[config.mk]
export PLATFORM = asap7
export DESIGN_NAME = seq_detector
export DESIGN_NICKNAME = d
export VERILOG_FILES = /design/src/rtl/seq_detector.sv
export SDC_FILE = /design/constraint.sdc
export NUM_CORES = 1
export LEC_CHECK = 0
export BUFFER_PORTS_ARGS = -buffer_cell BUFx2_ASAP7_75t_R
export CORE_AREA = 1 1 5.1 5.3
export CORNER = BC
export CTS_BUF_LIST = BUFx8_ASAP7_75t_R BUFx16f_ASAP7_75t_R
export CTS_CLUSTER_DIAMETER = 50
export CTS_CLUSTER_SIZE = 28
export DETAILED_ROUTE_END_ITERATION = 12
export DIE_AREA = 0 0 6.1 6.3
export PLACE_DENSITY = 0.75
export SYNTH_ARGS = -nofsm -noshare
export SYNTH_HDL_FRONTEND = slang
export SYNTH_SLANG_ARGS = --single-unit
[constraint.sdc]
# times in ps, capacitances in fF
create_clock -name clk -period 300 [get_ports clk]
set_clock_uncertainty 20 [all_clocks]
set_input_delay 15 -clock clk [delete_from_list [all_inputs] [get_ports clk]]
set_output_delay 15 -clock clk [all_outputs]
set_load 0.5 [all_outputs]
[src/rtl/seq_detector.sv]
// Parametrised serial pattern detector, Mealy or Moore output, overlapping or not.
// Define SEQDET_COUNT_EN to build the saturating match counter; otherwise match_count is tied to zero.
module seq_detector #(
  parameter int unsigned          PATTERN_W = 4,
  parameter logic [PATTERN_W-1:0] PATTERN   = 4'b1011,
  parameter bit                   MOORE     = 1'b0,
  parameter bit                   OVERLAP   = 1'b1,
  parameter int unsigned          CNT_W     = 8
) (
  input  logic             clk,
  input  logic             reset,
  input  logic             in_valid,
  input  logic             x,
  input  logic             clear,
  output logic             match,
  output logic [CNT_W-1:0] match_count
);

  localparam logic [4:0] FILL_MAX = 5'(PATTERN_W - 1);

  logic [PATTERN_W-2:0] hist;
  logic [4:0]           fill;
  logic [PATTERN_W-1:0] window;
  logic                 accept;
  logic                 hit;

  // The compare window includes the bit currently on x, so the Mealy match is zero-latency.
  assign window = {hist, x};
  assign accept = in_valid & ~clear;
  assign hit    = accept & (fill == FILL_MAX) & (window == PATTERN);

  always_ff @(posedge clk or posedge reset) begin
    if (reset) begin
      hist <= '0;
      fill <= '0;
    end else if (clear) begin
      fill <= '0;
    end else if (in_valid) begin
      hist <= window[PATTERN_W-2:0];
      if (hit && !OVERLAP) begin
        fill <= '0;
      end else if (fill != FILL_MAX) begin
        fill <= fill + 5'd1;
      end
    end
  end

  generate
    if (MOORE) begin : g_moore
      logic match_q;

      always_ff @(posedge clk or posedge reset) begin
        if (reset) begin
          match_q <= 1'b0;
        end else begin
          match_q <= hit;
        end
      end

      assign match = match_q;
    end else begin : g_mealy
      assign match = hit;
    end
  endgenerate

`ifdef SEQDET_COUNT_EN
  logic [CNT_W-1:0] cnt;

  always_ff @(posedge clk or posedge reset) begin
    if (reset) begin
      cnt <= '0;
    end else if (hit && (cnt != '1)) begin
      cnt <= cnt + 1'b1;
    end
  end

  assign match_count = cnt;
`else
  assign match_count = '0;
`endif

endmodule

* Word level (Yosys, flattened, before mapping)
Cells that the tools add are included.
** Word-level totals
- Word-level logic and storage cells :: 17
- Input bits :: 5
- Register bits :: 8
- Output and inout port bits :: 9
** Operators by class
- Eq/ne operators :: 3
- Bitwise logic cells :: 4
- Add/sub/neg operators :: 1
- Muxes and demuxes :: 3
- Reduce and logical (&&, ||, !) cells :: 4
** Operators by type and width (count)
- $mux W5 :: 3
- $add A5 B1 Y5 const B :: 1
- $eq A5 B2 Y1 const B :: 1
- $ne A5 B2 Y1 const B :: 1
- $eq A4 B4 Y1 const B :: 1
- $reduce_and A2 Y1 :: 2
- $reduce_bool A2 Y1 :: 2
- $and A1 B1 Y1 :: 3
- $not A1 Y1 :: 1

* Longest topological paths before layout
Gate-level depths: netlist of run 1.
- Depth after elaboration :: 4
- Gate-level depth with buffers :: 5
- Depth with buffers taken out :: 4

* Worst setup path after synthesis of run 1
No wires, ideal clock.
- Path type :: register to register
- From :: register fill[0]
- To :: register fill[4]
- Setup time :: 14.6 ps
- Setup slack :: 134.9 ps
- Required time :: 265.4 ps
- Path buffers :: 0
- Stages on the path, launching flop included :: 4
- Data arrival time :: 130.5 ps
- Path through :: DFFASRHQNx1 -> OR5x1 -> XOR2x2 -> AND2x4
** Between the ends
- Cells in the longest elaborated chain, start to end :: 4
- Elaborated cells between the ends (all ways) :: 7
- Those cells by class :: add/sub (1); eq/ne (1); mux (3); reduce/logical (2)
** Ends and longest elaborated chain
- start, declared :: line 22 : logic [4:0] fill;
- start signal, assigned :: line 43 : fill <= fill + 5'd1;
- $add A5 B1 Y5 :: line 43
- $mux W5 :: line 42 : end else if (fill != FILL_MAX) begin
- $mux W5 :: line 38 : end else if (in_valid) begin
- $mux W5 :: line 36 : end else if (clear) begin
Several ways; a longest one is shown, not always the timed one. The select of a mux whose other input is x is not followed.
A chain may end at the register's enable or synchronous reset.

* Worst setup path in the final report of run 1
- From :: register fill[2]
- To :: output match
** Between the ends
- Cells in the longest elaborated chain, start to end :: 3
** Ends and longest elaborated chain
- $eq A5 B2 Y1 :: line 30 : assign hit = accept & (fill == FILL_MAX) & (window == PATTERN);
- $and A1 B1 Y1 (2 in a row) :: line 30
- end, declared :: line 15 : output logic match,
Every way passes these cells.

==> flow_summary.ini, run 1 <==
[sta]
slew_headroom_pct = 86.4
worst_slew_pin_slew_ps = 43.6
fmaxAchievable_ghz = 5.32
setup-violations-final = 0
rsz0062_at_grt = false
report.final.slew_viol_count = 0
fin_crit_sh_pct = 62.6
hold_viol_final = 0
min_period_ps = 188
setup_tns_ps = 0
fin_ws_ps = 112

[floorplan]
ios = 14
die_w_um = 6.10
num_rows = 15
die-area_um2 = 38.4
core_area_um2 = 16.4
die_h_um = 6.30
initial_utilization_pct = 42.8

[flow_run]
drv_cap = 0

[cells_and_area]
drive_above_1_share_pct = 35.1
fin_nets = 81
num_antenna_cells = 0
area_delta_synth_final_pct = 33.8

[synth]
post_synth_num_cell_types = 24
synth_top_area_share_pct = 43.2
synth_common_cells = BUFx2, DFFASRHQNx1, INVx1, AND3x1
avgSynthCellArea_um2 = 0.138
postSynth.asyncResetShare_pct = 100
ys.flop_type = DFFASRHQNx1
synth-seq-area-share_pct = 43.2
synth_area_leaders = DFFASRHQNx1, BUFx2, AND3x1
netlist_area_um2 = 7.03
synth-seq-cells = 8
syn-instance-count = 51
yosysTopAreaCell = DFFASRHQNx1
yosys_warnings = 1

[clock_tree]
cts_buffers = 3
cts_setup_buffers = 0
cts_tree = done
cts_root_buf = BUFx8
insertion_delay_ps = 31
cts.sinks = 8
cts_resized = 0
cts_buffer_depth = 2
cts_max_level = 1
clkTransAtPathRegs_ps = 8

[route]
vias = 497
drt_iter0_drc = 3
wl_per_cell_um = 1.15
drt-pass1-iter-count = 2
drc_errors = 0
antenna_left = 0
viasPerCell = 4.78
wirelength_um = 120

[worst_setup_path]
start_kind = register
cp_max_fo = 6
cp.required_ps = 265
worst_setup_path_end_kind = primary output
arrival_ps = 153
worst-r2r-cell-count = 3
reg2reg_slack_ps = 131
crit_type = reg -> out
regToRegEndpoint = fill[4]$_DFFE_PP0P_
r2r_start = fill[2]$_DFFE_PP0P_

[run_status]
outcome = complete, no violations

[grt]
grt_pass1_wl_um = 206
grt_pass1_vias = 500
grtUsageTotal_pct = 4.42
grt-ovfl-total = 0
grt_max_degree = 9

[place]
gp_congestion = 0.474
io_buffers = 5
pre_cts_ws_ps = 131
dp.final_hpwl_um = 84.3

[power_and_ir_drop]
vdd.ir_drop.worst_mv = 2.56
p_per_area_mw_per_mm2 = 12100
leakagePower_nw = 4.05

[hold_path]
min_path_type = in -> async
## what timing repair did
item,CTS,global route
hold buffers,10,0
setup endpoints to repair,0,0
endpoints found under the hold margin,14,0
## final cells by class
type | count | area (µm²)
sequential | 8 | 3.03
tap | 30 | 0.875
fill | 92 | 7.00
inverter | 6 | 0.321
tie | 16 | 0.700
timing repair buffer | 15 | 1.09
clock buffer | 3 | 0.525
multi-input combinational | 26 | 2.86
## per-layer routing
layer  global-route usage (%)  up-vias  wire (µm)
M7                          0        -          0
M6                          0        0          0
M5                       1.85        0          5
M4                       2.75       13         14
M3                       8.14       34         57
M2                       9.16      257         42
M1                          -      193          -
## how the worst max path moves through the flow
stage | start | endpoint | cells past startpoint
floorplan | fill[0]$_DFFE_PP0P_ | fill[4]$_DFFE_PP0P_ | 3
global placement | fill[0]$_DFFE_PP0P_ | fill[4]$_DFFE_PP0P_ | 3
detailed placement | fill[0]$_DFFE_PP0P_ | fill[4]$_DFFE_PP0P_ | 3
CTS | fill[2]$_DFFE_PP0P_ | match | 3
global route | fill[2]$_DFFE_PP0P_ | match | 3
finish | fill[2]$_DFFE_PP0P_ | match | 3
## metrics by stage
step / utilization, % / total power, mW / instances / cell area (µm²) / hold WS, ps
2_1_floorplan: - / 0.0504 / 65 / 7.64 / -10.4
5_1_grt: 57.3 / 0.117 / 104 / 9.40 / 3.76
3_5_place_dp: 49.7 / 0.0502 / 91 / 8.15 / 4.70
4_1_cts: 57.3 / 0.114 / 104 / 9.40 / 2.58
3_3_place_gp: 49.7 / 0.0501 / 91 / 8.15 / 4.67
6_report: 57.3 / 0.113 / 104 / 9.40 / 2.56
## placed cells by master, fill, tap and decap left out, drive strengths merged
cell type	n
AND2	2
AND3	4
AND4	1
AND5	1
AO21	2
AOI21	2
AOI211	1
BUF	18
DFFASRHQN	8
INV	6
NAND2	3
NAND3	1
NOR2	1
NOR3	1
OA21	3
OA211	1
OR4	1
OR5	1
TIEHI	8
TIELO	8
XOR2	1
## worst max-delay path: stages (launching register included)
cell and delay, ps:
DFFASRHQNx1 56, AND3x1 22, AND5x1 29, BUFx2 14
## logic make-up after synthesis
logic type | Yosys count | synth area share (%)
and+or+nand+nor | 16 | 24.1
buffers and inverters | 15 | 14.9
AOI/OAI and AO/OA | 9 | 14.3
DFF | 8 | 43.2
other | 2 | 1.24
xor gates and xnor gates | 1 | 2.28
## report_power, final
part | internal, mW | switching (mW)
Sequential | 0.0330 | 0.00309
Combinational | 0.00820 | 0.00888
Clock | 0.0450 | 0.0152
## flip-flops by register name, indices dropped and copies added (netlist names)
signal and flops:
fill 5, hist 3
No activity file was read; power rests on OpenSTA's default activity.
==> run 2: changes to the inputs <==
==> constraint.sdc (replaced) <==
# times in ps, capacitances in fF
create_clock -name clk -period 190 [get_ports clk]
set_clock_uncertainty 20 [all_clocks]
set_input_delay 9.5 -clock clk [delete_from_list [all_inputs] [get_ports clk]]
set_output_delay 9.5 -clock clk [all_outputs]
set_load 0.5 [all_outputs]
==> run 2 against run 1 <==
  * First-iteration DRC count is 33% higher
  * Global-route usage shrank 0.25 points
  * Design area grew 3.1%
  * Non-clock buffer count is 4 higher
  * Total power is 59% higher
  * Wire length shrank 3.3%
  * Critical path depth did not move
==> flow_summary.ini, run 2 (same netlist as run 1, synthesis figures left out) <==
[run_status]
outcome = complete, no violations

[cells_and_area]
fin_nets = 85
regMostFlops = fill
area_delta_synth_final_pct = 38.0
num_antenna_cells = 0
reg_top3 = fill x5, hist x3
layout_commonest_cell = BUFx2
largest_reg_flops = 5
drive_above_1_share_pct = 38.5
layout_common_cells = BUFx2, TIELOx1, DFFASRHQNx1, TIEHIx1, INVx1

[route]
viasPerCell = 4.84
drt-pass1-iter-count = 2
vias = 523
drc_errors = 0
antenna_left = 0
wl_per_cell_um = 1.07
wirelength_um = 116
drt_iter0_drc = 4

[grt]
grtUsageTotal_pct = 4.17
grt_max_degree = 9
grt_pass1_vias = 506
grt-ovfl-total = 0
grt_pass1_wl_um = 200

[worst_setup_path]
slowest_delay_ps = 55
cp_max_fo = 6
cp_cell_sequence = AND3x1 > AND5x1 > BUFx2
critPathSlowestCell = DFFASRHQNx1
cp.required_ps = 161
crit_type = reg -> out
arrival_ps = 152
worst_setup_path_end_kind = primary output
start_kind = register

[place]
pre_cts_ws_ps = 21.4
io_buffers = 5
dp.final_hpwl_um = 83.7
gp_congestion = 0.475

[flow_run]
drv_cap = 0

[sta]
setup-violations-final = 0
fin_crit_sh_pct = 95.8
fin_ws_ps = 8.06
report.final.slew_viol_count = 0
rsz0062_at_grt = false
setup_tns_ps = 0
worst_slew_pin_slew_ps = 43.0
hold_viol_final = 0
worst_hold_slack_ps = 1.42
slew_headroom_pct = 86.6
min_period_ps = 182
fmaxAchievable_ghz = 5.50

[power_and_ir_drop]
vdd.ir_drop.worst_mv = 3.94
leakagePower_nw = 4.23
p_per_area_mw_per_mm2 = 18600

[clock_tree]
cts.sinks = 8
cts_buffers = 3
cts_tree = done
cts_buffer_depth = 2
clkTransAtPathRegs_ps = 8
insertion_delay_ps = 31
cts_root_buf = BUFx8
cts_max_level = 1

[floorplan]
die_h_um = 6.30
die-area_um2 = 38.4
initial_utilization_pct = 42.8
ios = 14
core_area_um2 = 16.4
die_w_um = 6.10
num_rows = 15

[hold_path]
min_path_type = in -> reg
[run 2: routing by layer]
metal / vias to the layer above / global-route usage [%] / wire length, µm
M6: 0 / 0 / 0
M5: 0 / 1.52 / 4
M3: 35 / 7.49 / 56
M1: 201 / - / -
M2: 277 / 9.15 / 41
M7: - / 0 / 0
M4: 10 / 2.52 / 13
[run 2: repair_timing]
action / 4_1_cts / 5_1_grt
hold buffers: 14 / 0
gates resized for setup: 0 / 0
hold endpoints to repair: 16 / 0
setup buffers: 0 / 0
[run 2: area by class of cell]
cell class                      instances  area (µm²)
Clock buffer                            3       0.525
Inverter                                6       0.321
Fill cell                              86        6.71
Multi-Input combinational cell         26        2.86
Sequential cell                         8        3.03
Tie cell                               16       0.700
Timing Repair Buffer                   19        1.39
Tap cell                               30       0.875
[run 2: critical path: cells and delay by family, from the launching register on]
family / cells / cell delay, ps
flops: 1 / 55
simple gates: 2 / 52
buf+inv: 1 / 14
[run 2: power breakdown]
part           internal, mW  switching (mW)  total (mW)
combinational        0.0148          0.0144      0.0292
clock                0.0711          0.0230      0.0941
sequential           0.0521         0.00485      0.0570
total                 0.138          0.0423       0.180
[run 2: stage by stage]
stage / power [mW] / utilization [%] / instance area, µm² / instances
2_1_floorplan: 0.0796 / - / 7.64 / 65
3_3_place_gp: 0.0791 / 49.7 / 8.15 / 91
3_5_place_dp: 0.0794 / 49.7 / 8.15 / 91
4_1_cts: 0.181 / 59.1 / 9.70 / 108
5_1_grt: 0.186 / 59.1 / 9.70 / 108
6_report: 0.180 / 59.1 / 9.70 / 108
[run 2: final timing paths]
check	startpoint	cells after the start	to	slack, ps
max in group asynchronous	reset	6	hist[1]$_DFFE_PP0P_	130
min reg2reg	hist[2]$_DFFE_PP0P_	1	hist[2]$_DFFE_PP0P_	20
min in group asynchronous	reset	6	hist[0]$_DFFE_PP0P_	10
max reg2reg	fill[0]$_DFFE_PP0P_	3	fill[4]$_DFFE_PP0P_	20
max	fill[2]$_DFFE_PP0P_	3	match	8
min	in_valid	4	hist[2]$_DFFE_PP0P_	1
